[config.mk]
export PLATFORM = asap7
export DESIGN_NAME = rst_seq_ctrl
export DESIGN_NICKNAME = d
export VERILOG_FILES = /design/src/rtl/rst_ctrl_pkg.sv /design/src/rtl/sync_2ff.sv /design/src/rtl/rst_seq_ctrl.sv
export SDC_FILE = /design/constraint.sdc
export NUM_CORES = 1
export LEC_CHECK = 0
export BUFFER_PORTS_ARGS = -buffer_cell BUFx4_ASAP7_75t_R
export CAP_MARGIN = 20
export CORE_MARGIN = 1.5
export CORE_UTILIZATION = 35
export CORNER = TC
export DETAILED_ROUTE_END_ITERATION = 6
export PLACE_DENSITY_LB_ADDON = 0.05
export SLEW_MARGIN = 30
export SYNTH_ARGS = -nofsm -noshare
export SYNTH_HDL_FRONTEND = slang
export SYNTH_SLANG_ARGS = --single-unit
[constraint.sdc]
# times in ps, capacitances in fF
create_clock -name clk -period 330 [get_ports clk]
set_clock_uncertainty 15 [all_clocks]
set_input_delay 33 -clock clk [delete_from_list [all_inputs] [get_ports clk]]
set_output_delay 33 -clock clk [all_outputs]
set_load 3 [all_outputs]
[src/rtl/rst_ctrl_pkg.sv]
// Shared definitions for the reset sequencer: one-hot state encodings and a
// simulation-only helper that turns a state into a readable name.
package rst_ctrl_pkg;

    localparam int unsigned STATE_W = 8;

    typedef logic [STATE_W-1:0] state_t;

    localparam state_t IDLE       = 8'b0000_0001;
    localparam state_t DEASSERT   = 8'b0000_0010;
    localparam state_t WAIT_ACK   = 8'b0000_0100;
    localparam state_t GAP        = 8'b0000_1000;
    localparam state_t DONE       = 8'b0001_0000;
    localparam state_t RERST      = 8'b0010_0000;
    localparam state_t RERST_WAIT = 8'b0100_0000;
    localparam state_t ERROR      = 8'b1000_0000;

    function automatic string state_name(input state_t s);
        case (s)
            IDLE:       return "IDLE";
            DEASSERT:   return "DEASSERT";
            WAIT_ACK:   return "WAIT_ACK";
            GAP:        return "GAP";
            DONE:       return "DONE";
            RERST:      return "RERST";
            RERST_WAIT: return "RERST_WAIT";
            ERROR:      return "ERROR";
            default:    return "ILLEGAL";
        endcase
    endfunction

endpackage

[src/rtl/sync_2ff.sv]
// Two-flop synchronizer; both stages preset to 1 so a domain reads as "in reset"
// until its real status has crossed over.
module sync_2ff #(
    parameter int unsigned WIDTH = 1
) (
    input  logic             clk,
    input  logic             rst_async,
    input  logic [WIDTH-1:0] d,
    output logic [WIDTH-1:0] q
);

    logic [WIDTH-1:0] meta_q;
    logic [WIDTH-1:0] sync_q;

    always_ff @(posedge clk or posedge rst_async) begin
        if (rst_async) begin
            meta_q <= '1;
            sync_q <= '1;
        end else begin
            meta_q <= d;
            sync_q <= meta_q;
        end
    end

    assign q = sync_q;

endmodule

[src/rtl/rst_seq_ctrl.sv]
// Always-on reset sequencer: releases reset domains one at a time in index order,
// with ack timeout, retry after error and per-domain software re-reset.
module rst_seq_ctrl
    import rst_ctrl_pkg::*;
#(
    parameter int unsigned NUM_DOMAINS    = 4,
    parameter int unsigned IDX_W          = 2,
    parameter int unsigned GAP_CYCLES     = 16,
    parameter int unsigned TIMEOUT_CYCLES = 1024,
    parameter int unsigned PULSE_CYCLES   = 8,
    parameter int unsigned CNT_W          = 11
) (
    input  logic                   clk,
    input  logic                   rst_async,
    input  logic                   start,
    input  logic [NUM_DOMAINS-1:0] dom_rst,
    input  logic                   rerst_req,
    input  logic [IDX_W-1:0]       rerst_idx,
    output logic [NUM_DOMAINS-1:0] deassert,
    output logic [NUM_DOMAINS-1:0] dom_rst_async,
    output logic                   busy,
    output logic                   done,
    output logic                   err,
    output logic [IDX_W-1:0]       err_dom
);

    localparam logic [CNT_W-1:0] TMO_LOAD   = CNT_W'(TIMEOUT_CYCLES - 1);
    localparam logic [CNT_W-1:0] GAP_LOAD   = CNT_W'(GAP_CYCLES - 1);
    localparam logic [CNT_W-1:0] PULSE_LOAD = CNT_W'(PULSE_CYCLES - 1);
    localparam logic [IDX_W-1:0] LAST_IDX   = IDX_W'(NUM_DOMAINS - 1);

    state_t                 state_q, state_d;
    logic [IDX_W-1:0]       idx_q, idx_d;
    logic [CNT_W-1:0]       cnt_q, cnt_d;
    logic                   single_q, single_d;
    logic [NUM_DOMAINS-1:0] deassert_q, deassert_d;
    logic [NUM_DOMAINS-1:0] force_q, force_d;
    logic [IDX_W-1:0]       err_dom_q, err_dom_d;
    logic                   busy_q, busy_d;
    logic                   done_q, done_d;
    logic                   err_q, err_d;

    logic [NUM_DOMAINS-1:0] ack_n;
    logic [NUM_DOMAINS-1:0] idx_mask;
    logic [NUM_DOMAINS-1:0] rerst_mask;
    logic                   ack;
    logic                   in_reset;
    logic                   rerst_valid;

    sync_2ff #(
        .WIDTH (NUM_DOMAINS)
    ) u_ack_sync (
        .clk       (clk),
        .rst_async (rst_async),
        .d         (dom_rst),
        .q         (ack_n)
    );

    // Masks instead of variable bit-selects keep the index width independent of NUM_DOMAINS.
    assign idx_mask    = NUM_DOMAINS'(1) << idx_q;
    assign rerst_mask  = NUM_DOMAINS'(1) << rerst_idx;
    assign ack         = ~|(ack_n & idx_mask);
    assign in_reset    = |(ack_n & idx_mask);
    assign rerst_valid = (32'(rerst_idx) < NUM_DOMAINS);

    always_ff @(posedge clk or posedge rst_async) begin
        if (rst_async) begin
            state_q    <= IDLE;
            idx_q      <= '0;
            cnt_q      <= '0;
            single_q   <= 1'b0;
            deassert_q <= '0;
            force_q    <= '0;
            err_dom_q  <= '0;
            busy_q     <= 1'b0;
            done_q     <= 1'b0;
            err_q      <= 1'b0;
        end else begin
            state_q    <= state_d;
            idx_q      <= idx_d;
            cnt_q      <= cnt_d;
            single_q   <= single_d;
            deassert_q <= deassert_d;
            force_q    <= force_d;
            err_dom_q  <= err_dom_d;
            busy_q     <= busy_d;
            done_q     <= done_d;
            err_q      <= err_d;
        end
    end

    always_comb begin
        state_d    = state_q;
        idx_d      = idx_q;
        cnt_d      = cnt_q;
        single_d   = single_q;
        deassert_d = deassert_q;
        force_d    = force_q;
        err_dom_d  = err_dom_q;

        case (state_q)
            IDLE: begin
                if (start) begin
                    idx_d   = '0;
                    state_d = DEASSERT;
                end
            end
            DEASSERT: begin
                deassert_d = deassert_q | idx_mask;
                cnt_d      = TMO_LOAD;
                state_d    = WAIT_ACK;
            end
            WAIT_ACK: begin
                // An ack arriving on the last timeout cycle still counts.
                if (ack) begin
                    if (single_q || idx_q == LAST_IDX) begin
                        single_d = 1'b0;
                        state_d  = DONE;
                    end else begin
                        cnt_d   = GAP_LOAD;
                        state_d = GAP;
                    end
                end else if (cnt_q == '0) begin
                    err_dom_d = idx_q;
                    state_d   = ERROR;
                end else begin
                    cnt_d = cnt_q - CNT_W'(1);
                end
            end
            GAP: begin
                if (cnt_q == '0) begin
                    idx_d   = idx_q + IDX_W'(1);
                    state_d = DEASSERT;
                end else begin
                    cnt_d = cnt_q - CNT_W'(1);
                end
            end
            DONE: begin
                if (rerst_req && rerst_valid) begin
                    deassert_d = deassert_q & ~rerst_mask;
                    force_d    = force_q | rerst_mask;
                    idx_d      = rerst_idx;
                    single_d   = 1'b1;
                    cnt_d      = PULSE_LOAD;
                    state_d    = RERST;
                end
            end
            RERST: begin
                if (cnt_q == '0) begin
                    force_d = force_q & ~idx_mask;
                    state_d = RERST_WAIT;
                end else begin
                    cnt_d = cnt_q - CNT_W'(1);
                end
            end
            RERST_WAIT: begin
                // Release only once the domain has visibly gone back into reset.
                if (in_reset) begin
                    state_d = DEASSERT;
                end
            end
            ERROR: begin
                if (start) begin
                    state_d = DEASSERT;
                end
            end
            default: begin
                state_d = IDLE;
            end
        endcase
    end

    always_comb begin
        busy_d = (state_d != IDLE) && (state_d != DONE) && (state_d != ERROR);
        done_d = (state_d == DONE);
        err_d  = (state_d == ERROR);
    end

    assign deassert      = deassert_q;
    assign dom_rst_async = force_q;
    assign busy          = busy_q;
    assign done          = done_q;
    assign err           = err_q;
    assign err_dom       = err_dom_q;

endmodule

==> run summary, run 1 <==
Hold Path Depth = 4
Max Cap Viol = 0
gpl congestion = 0.5306
largest net degree at the start of global routing = 30
Final Util = 45.45%
Final Hold Fails = 0
final instance area = 43.65 sq um
DRC errors left = 0
Placed Area = 41.63 sq um
setup TNS = 0 ps
Starting Density = 35.69%
Routed WL = 732 um
First DRT Iteration DRCs = 54
Detail Route Antenna Nets = 0
Worst-Margin Slew = 141.6 ps
Vias/cell = 6.300
PwrDens = 12,090 nW/um^2
Longest Clk Path Bufs = 2
vias in the first global route = 2,501
Pre-antenna DRT Iters = 3
nature of the critical path startpoint = register
Final Slew Violations = 0
routed length per instance = 1.760 um
slew margin rel. = 55.77%
switching part of the total power = 40.54%
Antenna Cells = 0
share of layout cells above drive strength 1 = 33.14%
Setup crit start = done
CTS H-tree lvls = 2
CTS sink count = 41
die area = 166.3 sq um
Synth Flop Type = DFFASRHQNx1
post-synth top area cell = DFFASRHQNx1
Finished Layout Cells = 416
hold path endpoint = dom_rst_async[2]
worst hold path type = in -> reg
Worst Path Max Fanout = 8
combinational fraction of design power = 46.7%
hold slack = 3.403 ps
Worst EP arrival = 351 ps
GRT Residual Overflow = 0
R2R depth = 6
syn_area_per_cell = 0.1428 sq um
first-pass GRT wire length = 1202 um
run status = finished clean
top cells by count, synth = DFFASRHQNx1, INVx1, AO21x1
Die W = 12.90 um
Placed Instances = 390
clock transition at the registers of the reported paths = 42 ps
minimum clock period = 325.1 ps
Post-synth ARST share = 100.0%
Post-Syn Area = 34.28 sq um
# nets final = 353
CTS tree = built
RR Startpoint = done
reg-to-reg slack, setup = 5 ps
CTS root buf = BUFx2
Final HPWL DP = 554.5 um
area grow syn2layout = 27.35%
die height = 12.90 um
Ys Warns = 1
part of the cycle the worst path needs = 98.51%
ranking of synthesized cells by area = DFFASRHQNx1, AO21x1, OA21x2, INVx1, NAND2x1
hold path startpoint = rerst_idx[0]
Seq pwr share = 37.9%
Netlist cell types = 32
clock power share = 15.4%
row count = 36
RR Endpoint = cnt_q[1]
Leakage = 35.50 nW
I/O pins = 23
Post-Synthesis Cells = 240
Skew-Pair Late Insertion Delay = 57 ps
Setup Viol. Count Final = 0
top-count cell post-synth = DFFASRHQNx1
Core ar. = 96.05 sq um
WP data required = 356 ps
Max Fclk = 3076 MHz
Total GRT Usage = 5.621%
Seq cells post-synth = 41
crit path kind = reg -> reg
RSZ-0062 raised after global routing = true
PortBufs = 22
via count = 2,621
Crit. End Element = register
peak supply drop = 2.950 mV
Seq/Total Area, Yosys = 45.34%
Yosys top cell area share = 45.34%
TritonCTS Buffers = 5
net switching power figure = 213.9 uW
Pint = 313.7 uW
[metal layers]
layer	vias up	part of all wire, %	wire [um]	GRT usage [%]
M1	1011	-	-	-
M2	1480	43	312	12.76
M3	112	49	361	11.77
M4	18	5.7	42	1.436
M5	0	2.0	15	1.305
M6	0	0	0	0
M7	-	0	0	0
[final cells by class]
cell class	instances	area, sq um
Fill cell	538	52.40
Inverter	33	1.487
Timing Repair Buffer	66	5.847
Sequential cell	41	15.54
Tie cell	41	1.793
Tap cell	72	2.100
Clock inverter	2	0.1604
Multi-Input combinational cell	155	16.18
Clock buffer	6	0.5395
[sequential cells by signal (all words and copies together), names as in the netlist]
register and cells:
single_q 1, u_ack_sync.meta_q 4, dom_rst_async 4, deassert 4, state_q 6, cnt_q 11, idx_q 2, busy 1
err 1, err_dom 2, u_ack_sync.q 4, done 1
[power by group through the flow]
stage	Clock (mW)	Sequential (mW)	Combinational (mW)
floorplan	0	0.205	0.192
global placement	0	0.206	0.241
global route	0.0873	0.202	0.260
CTS	0.0826	0.200	0.243
finish	0.0813	0.200	0.246
detailed placement	0	0.205	0.239
[timing repair]
item,in CTS,in global routing
hold buffers,17,0
setup buffers,0,1
resized for setup,0,0
endpoints found under the hold margin,32,0
endpoints found under the setup margin,0,12
[logic make-up (layout without fill, tap and decap cells)]
| group | Yosys count | after routing | synth area share, % |
|---|---|---|---|
| simple gates | 83 | 83 | 23.14 |
| other cells | 1 | 41 | 0.1276 |
| buf+inv | 43 | 107 | 7.316 |
| compound gates | 70 | 70 | 23.14 |
| flops | 41 | 41 | 45.34 |
| xor+xnor | 2 | 2 | 0.9358 |
[placed cells by master, fill, tap and decap left out, types with 2 or more instances in the layout]
master	n
DFFASRHQNx1	41
TIEHIx1	41
INVx1	31
BUFx3	27
BUFx2	22
BUFx4	22
AO21x1	19
OA21x2	14
NAND2x1	13
AND2x2	12
AND3x1	11
NOR2x1	10
OR3x1	10
OAI21x1	9
AND4x1	8
AOI21x1	8
AO32x1	7
AND5x1	6
OR5x1	5
AOI211x1	4
OR2x2	3
INVx3	2
AO211x2	2
AO21x2	2
OR4x1	2
OA211x2	2
OAI22x1	2
XOR2x2	2
[stage by stage]
stage	total power, mW	setup slack (ps)
finish	0.5276	4.927
global placement	0.4465	9.205
CTS	0.5262	6.016
global route	0.5496	-4.395
detailed placement	0.4439	11.30
floorplan	0.3969	7.455
[worst max-delay path by stage]
stage	to	slack [ps]	cells after the start
after floorplan	cnt_q[1]	7	8
after global placement	cnt_q[2]	9	6
after detailed placement	cnt_q[3]	11	6
after CTS	cnt_q[1]	6	6
after global routing	cnt_q[2]	-4	6
final	cnt_q[1]	5	6
[worst max-delay path: stages (launching register included)]
cell and delay [ps]:
DFFASRHQNx1 82, AND4x1 46, AND5x1 44, AO32x1 39, OR2x2 41, OR4x1 23
OA21x2 21
Note: power is estimated with default switching activity, not from simulation.
==> run 2, diff against run 1 <==
--- a/config.mk
+++ b/config.mk
@@ -7,6 +7,7 @@
 export LEC_CHECK = 0
 export BUFFER_PORTS_ARGS = -buffer_cell BUFx4_ASAP7_75t_R
 export CAP_MARGIN = 20
+export CORE_ASPECT_RATIO = 1.5
 export CORE_MARGIN = 1.5
 export CORE_UTILIZATION = 35
 export CORNER = TC
==> run 2 against run 1 <==
Sequential cell count stayed put; global-route usage is 0.11 points higher; hold slack worse by 1.8 ps; sequential share of layout area is 0.81 points lower; first-iteration DRC count is 11% lower; critical endpoint unchanged.
==> run summary, run 2 (synthesized netlist as in run 1, its figures left out) <==
run status = finished clean
Setup crit start = state_q[2]
Worst-Margin Slew = 145.6 ps
die area = 167.5 sq um
First DRT Iteration DRCs = 48
Seq pwr share = 36.4%
GRT Residual Overflow = 0
Crit. End Element = register
die height = 15.12 um
PortBufs = 22
FF+latch area = 15.54 sq um
commonest cells after routing, fill and taps aside = DFFASRHQNx1, TIEHIx1, INVx1
Skew-Pair Late Insertion Delay = 58 ps
via count = 2,567
Core ar. = 95.59 sq um
max reg flops = 11
Pint = 335.9 uW
switching part of the total power = 39.49%
multi-input logic area = 16.42 sq um
slowest stage delay, CP = 78 ps
Worst EP arrival = 355 ps
I/O pins = 23
Antenna Cells = 0
share of layout cells above drive strength 1 = 34.11%
DRC errors left = 0
Final HPWL DP = 588.3 um
Final Hold Fails = 0
PwrDens = 12,430 nW/um^2
clock transition at the registers of the reported paths = 27 ps
nature of the critical path startpoint = register
slew margin rel. = 54.49%
gpl congestion = 0.5222
Slowest cell on crit path = DFFASRHQNx1
peak supply drop = 2.955 mV
worst hold path type = in -> reg
Filler cells = 544
GRT M4 Usage = 1.269%
pre-CTS setup slack = 0.07744 ps
CTS sink count = 41
Setup Viol. Count Final = 0
TritonCTS Buffers = 5
Placed Instances = 400
RSZ-0062 raised after global routing = true
first-pass GRT wire length = 1216 um
Placed Area = 41.68 sq um
Longest Clk Path Bufs = 2
hold path startpoint = rerst_req
Final Util = 46.74%
reg-to-reg slack, setup = 5 ps
delay-heaviest family, CP = simple AND/OR/NAND/NOR gates
CTS root buf = BUFx4
# nets final = 352
combinational fraction of design power = 45.8%
Leakage = 36.88 nW
final instance area = 44.67 sq um
row count = 44
Routed WL = 750 um
Max Cap Viol = 0
part of the cycle the worst path needs = 98.58%
net switching power figure = 219.2 uW
routed length per instance = 1.740 um
Worst Path Max Fanout = 5
WP data required = 359 ps
Finished Layout Cells = 431
RR Startpoint = state_q[2]
Final Slew Violations = 0
top flop regs = cnt_q x11, state_q x6
Pre-antenna DRT Iters = 3
Worst Path Buf+Inv = 2
Detail Route Antenna Nets = 0
largest net degree at the start of global routing = 30
CP Cell Sequence = BUFx3, OR5x1, BUFx3, NAND3x1, AND2x2, OA21x2, OA21x2
CTS H-tree lvls = 2
grt M3 use = 13.52%
M2 Usage GRT = 10.73%
setup ws final = 4.696 ps
vias in the first global route = 2,474
Max Fclk = 3074 MHz
Starting Density = 35.86%
clock power share = 17.8%
Vias/cell = 5.956
Die W = 11.08 um
minimum clock period = 325.3 ps
busiest layer in global routing = M3
area grow syn2layout = 30.33%
most flop-heavy register = cnt_q
CTS tree = built
Total GRT Usage = 5.730%
crit path kind = reg -> reg
-- run 2: changes by cell type in the layout (fill, tap and decap cells not counted), moves of 2 or more --
cell,previous run,this run
BUFx2,22,16
BUFx3,27,24
BUFx4,22,27
BUFx6f,0,3
INVx5,0,2
NOR2x1,10,8
NOR2x2,0,2
-- run 2: worst min-delay path: cells and delay by family --
family / cells / cell delay, ps
and+or+nand+nor: 1 / 21
AOI/OAI and AO/OA: 1 / 13
buffers and inverters: 1 / 23
-- run 2: layout make-up --
class	instances	share of cell area (%)
multi-input combinational	155	36.75
sequential	41	34.79
timing repair buffer	65	13.32
tap	88	5.744
tie	41	4.014
inverter	33	3.329
clock buffer	6	1.599
clock inverter	2	0.4569
-- run 2: final timing paths --
kind	depth (start not counted)	endpoint
hold / removal	3	single_q
max in group asynchronous	4	state_q[1]
min in group asynchronous	3	err_dom[0]
setup reg to reg	7	cnt_q[1]
hold reg to reg	1	u_ack_sync.q[0]
setup / recovery	7	cnt_q[1]
-- run 2: routing by layer --
metal  up-vias  wire [um]  share of wire, %
M7           -          0                 0
M6           0          0                 0
M5           0         21               2.8
M4          20         29               3.9
M3          82        431                57
M2        1456        268                36
M1        1009          -                 -
-- run 2: timing repair --
action                                  in CTS  in global routing
endpoints found under the setup margin       3                 14
resized for setup                            0                  5
setup buffers                                1                  6
hold buffers                                16                  0
pin swaps                                    0                  1
endpoints found under the hold margin       28                  0
-- run 2: metrics by stage --
stage	setup TNS, ps	hold WS (ps)	power [mW]
global placement	0	30.54	0.4483
detailed placement	0	30.62	0.4468
finish	0	1.600	0.5552
CTS	-1.346	0.5428	0.5477
global route	-2.836	0.02864	0.5790
floorplan	0	7.624	0.3969
-- run 2: power groups by stage --
| stage | Combinational, mW | Clock [mW] | Sequential (mW) |
|---|---|---|---|
| 2_1_floorplan | 0.192 | 0 | 0.205 |
| 3_3_place_gp | 0.241 | 0 | 0.208 |
| 3_5_place_dp | 0.240 | 0 | 0.207 |
| 4_1_cts | 0.244 | 0.101 | 0.203 |
| 5_1_grt | 0.267 | 0.107 | 0.205 |
| 6_report | 0.255 | 0.0986 | 0.202 |
==> run 3, diff against run 2 <==
--- a/config.mk
+++ b/config.mk
@@ -5,6 +5,7 @@
 export SDC_FILE = /design/constraint.sdc
 export NUM_CORES = 1
 export LEC_CHECK = 0
+export ABC_AREA = 1
 export BUFFER_PORTS_ARGS = -buffer_cell BUFx4_ASAP7_75t_R
 export CAP_MARGIN = 20
 export CORE_ASPECT_RATIO = 1.5
@@ -12,7 +13,9 @@
 export CORE_UTILIZATION = 35
 export CORNER = TC
 export DETAILED_ROUTE_END_ITERATION = 6
+export HOLD_SLACK_MARGIN = 5.0
 export PLACE_DENSITY_LB_ADDON = 0.05
+export RECOVER_POWER = 50
 export SLEW_MARGIN = 30
 export SYNTH_ARGS = -nofsm -noshare
 export SYNTH_HDL_FRONTEND = slang
==> run 3 against run 2 <==
Via count grew 8.2%; setup slack gained 3.8 ps; sequential power grew 6%; combinational power grew 87%; first-iteration DRC count shrank 2.1%; register-to-register slack gained 4 ps; sequential cell count is the same; clock-buffer cell count shrank 1; final cell count grew 17%; routed wire length grew 8.4%; synthesized cell count grew 26%; hold slack gained 5.4 ps; largest cell class unchanged; largest power group unchanged.
==> run summary, run 3 <==
Final Hold Fails = 0
PortBufs = 22
top cells by count, synth = INVx1, DFFASRHQNx1, OAI21x1
minimum clock period = 321.5 ps
Post-synth ARST share = 100.0%
Placed Instances = 472
Setup Viol. Count Final = 0
Synth Flop Type = DFFASRHQNx1
Starting Density = 35.71%
area grow syn2layout = 25.76%
CTS sink count = 41
Finished Layout Cells = 503
crit path capture = cnt_q[10]
delay-heaviest family, CP = simple AND/OR/NAND/NOR gates
Yosys top cell area share = 38.62%
CP Cell Sequence = NAND2x2, NOR2x2, NAND2x1, NAND3x1, NOR2x2, INVx2, NAND2x2, OA21x2
gpl congestion = 0.5295
routed length per instance = 1.616 um
top flop regs = cnt_q x11, state_q x6
Crit. End Element = register
First DRT Iteration DRCs = 47
vias in the first global route = 2,690
die height = 16.13 um
row count = 48
share of layout cells above drive strength 1 = 30.71%
hold slack = 6.971 ps
WP data required = 357 ps
first-pass GRT wire length = 1322 um
TritonCTS Buffers = 5
clock transition at the registers of the reported paths = 26 ps
most flop-heavy register = cnt_q
Final Util = 44.91%
RR Startpoint = state_q[6]
Detail Route Antenna Nets = 0
Final HPWL DP = 637.6 um
CTS tree = built
Filler cells = 615
multi-input logic area = 21.70 sq um
Netlist cell types = 27
die area = 189.6 sq um
total power = 778.5 uW
GRT Residual Overflow = 0
Slowest cell on crit path = DFFASRHQNx1
nature of the critical path startpoint = register
part of the cycle the worst path needs = 97.42%
Final Slew Violations = 0
Setup crit start = state_q[6]
I/O pins = 23
Ys Warns = 1
Max Fclk = 3111 MHz
CTS H-tree lvls = 2
Worst Path Max Fanout = 10
slew margin rel. = 8.692%
DRC errors left = 0
Leakage = 37.94 nW
most common cell after layout, fill and taps aside = INVx1
Routed WL = 813 um
RR Endpoint = cnt_q[10]
max reg flops = 11
Max Cap Viol = 0
Seq cells post-synth = 41
via count = 2,778
Worst-Margin Slew = 292.2 ps
PwrDens = 15,380 nW/um^2
Antenna Cells = 0
Die W = 11.75 um
Worst EP arrival = 348 ps
Post-Syn Area = 40.24 sq um
Seq/Total Area, Yosys = 38.62%
FF+latch area = 15.54 sq um
Skew-Pair Late Insertion Delay = 58 ps
R2R depth = 8
post-synth top area cell = DFFASRHQNx1
Worst Path Buf+Inv = 1
Levels on crit path = 8
Pre-antenna DRT Iters = 2
top-count cell post-synth = INVx1
largest net degree at the start of global routing = 32
commonest cells after routing, fill and taps aside = INVx1, DFFASRHQNx1, TIEHIx1
# nets final = 416
RSZ-0062 raised after global routing = true
reg-to-reg slack, setup = 9 ps
slowest stage delay, CP = 79 ps
CTS root buf = BUFx4
crit path kind = reg -> reg
syn_area_per_cell = 0.1328 sq um
run status = finished clean
Total GRT Usage = 5.514%
peak supply drop = 2.520 mV
worst hold path type = in -> reg
Longest Clk Path Bufs = 2
Post-Synthesis Cells = 303
ranking of synthesized cells by area = DFFASRHQNx1, OAI21x1, NOR2x1, NAND2x1, AOI21x1
Vias/cell = 5.523
Core ar. = 112.7 sq um
==> run 3: cells by family (layout without fill, tap and decap cells) <==
| family | after synthesis | after routing | share of synthesized area (%) |
|---|---|---|---|
| AOI/OAI and AO/OA | 82 | 82 | 22.46 |
| xor gates and xnor gates | 5 | 5 | 1.993 |
| buffers and inverters | 60 | 124 | 7.681 |
| DFF | 41 | 41 | 38.62 |
| other | 1 | 41 | 0.1087 |
| and+or+nand+nor | 114 | 114 | 29.13 |
==> run 3: how the worst min path moves through the flow <==
stage	slack (ps)	to	cells after the start	startpoint
floorplan	8	u_ack_sync.meta_q[0]	0	dom_rst[0]
global placement	31	u_ack_sync.meta_q[0]	1	dom_rst[0]
detailed placement	31	u_ack_sync.meta_q[3]	1	dom_rst[3]
CTS	5	state_q[0]	4	start
global route	5	state_q[0]	4	start
finish	7	state_q[0]	4	start
==> run 3: repair_timing <==
action,in CTS,in global routing
endpoints found under the setup margin,1,13
gates resized for setup,0,2
endpoints found under the hold margin,27,0
pin swaps,0,3
hold buffers,15,0
setup buffers,2,6
==> run 3: worst register-to-register path, stage delays in order (launching register included) <==
cell and delay [ps]:
DFFASRHQNx1 79, NAND2x2 31, NOR2x2 23, NAND2x1 33
NAND3x1 25, NOR2x2 16, INVx2 13, NAND2x2 36
OA21x2 35
==> run 3: metrics by stage <==
step | setup WS [ps] | area, sq um | setup TNS (ps)
detailed placement | -1.064 | 47.91 | -1.064
global placement | 2.482 | 47.91 | 0
floorplan | 17.66 | 41.99 | 0
finish | 8.513 | 50.61 | 0
CTS | 2.934 | 49.95 | 0
global route | -3.547 | 50.61 | -7.749
==> run 3: layout make-up <==
cell class                 count  share of cell area (%)
clock buffer                   5                   1.008
clock inverter                 3                  0.5186
multi-input combinational    201                   42.87
tap                           96                   5.532
timing repair buffer          62                   10.92
tie                           41                   3.544
sequential                    41                   30.71
inverter                      54                   4.898
==> run 3: layer usage <==
| layer | global-route usage (%) | part of all wire (%) | vias up | wire length [um] |
|---|---|---|---|---|
| M1 | - | - | 1120 | - |
| M2 | 10.64 | 36 | 1564 | 296 |
| M3 | 12.80 | 57 | 74 | 461 |
| M4 | 0.9548 | 3.1 | 20 | 25 |
| M5 | 1.988 | 3.7 | 0 | 30 |
| M6 | 0 | 0 | 0 | 0 |
| M7 | 0 | 0 | - | 0 |
==> run 3: where the power goes <==
| part | switching (mW) | internal [mW] |
|---|---|---|
| Sequential | 0.0351 | 0.180 |
| Clock | 0.0549 | 0.0323 |
| Combinational | 0.276 | 0.200 |
| Total | 0.366 | 0.412 |
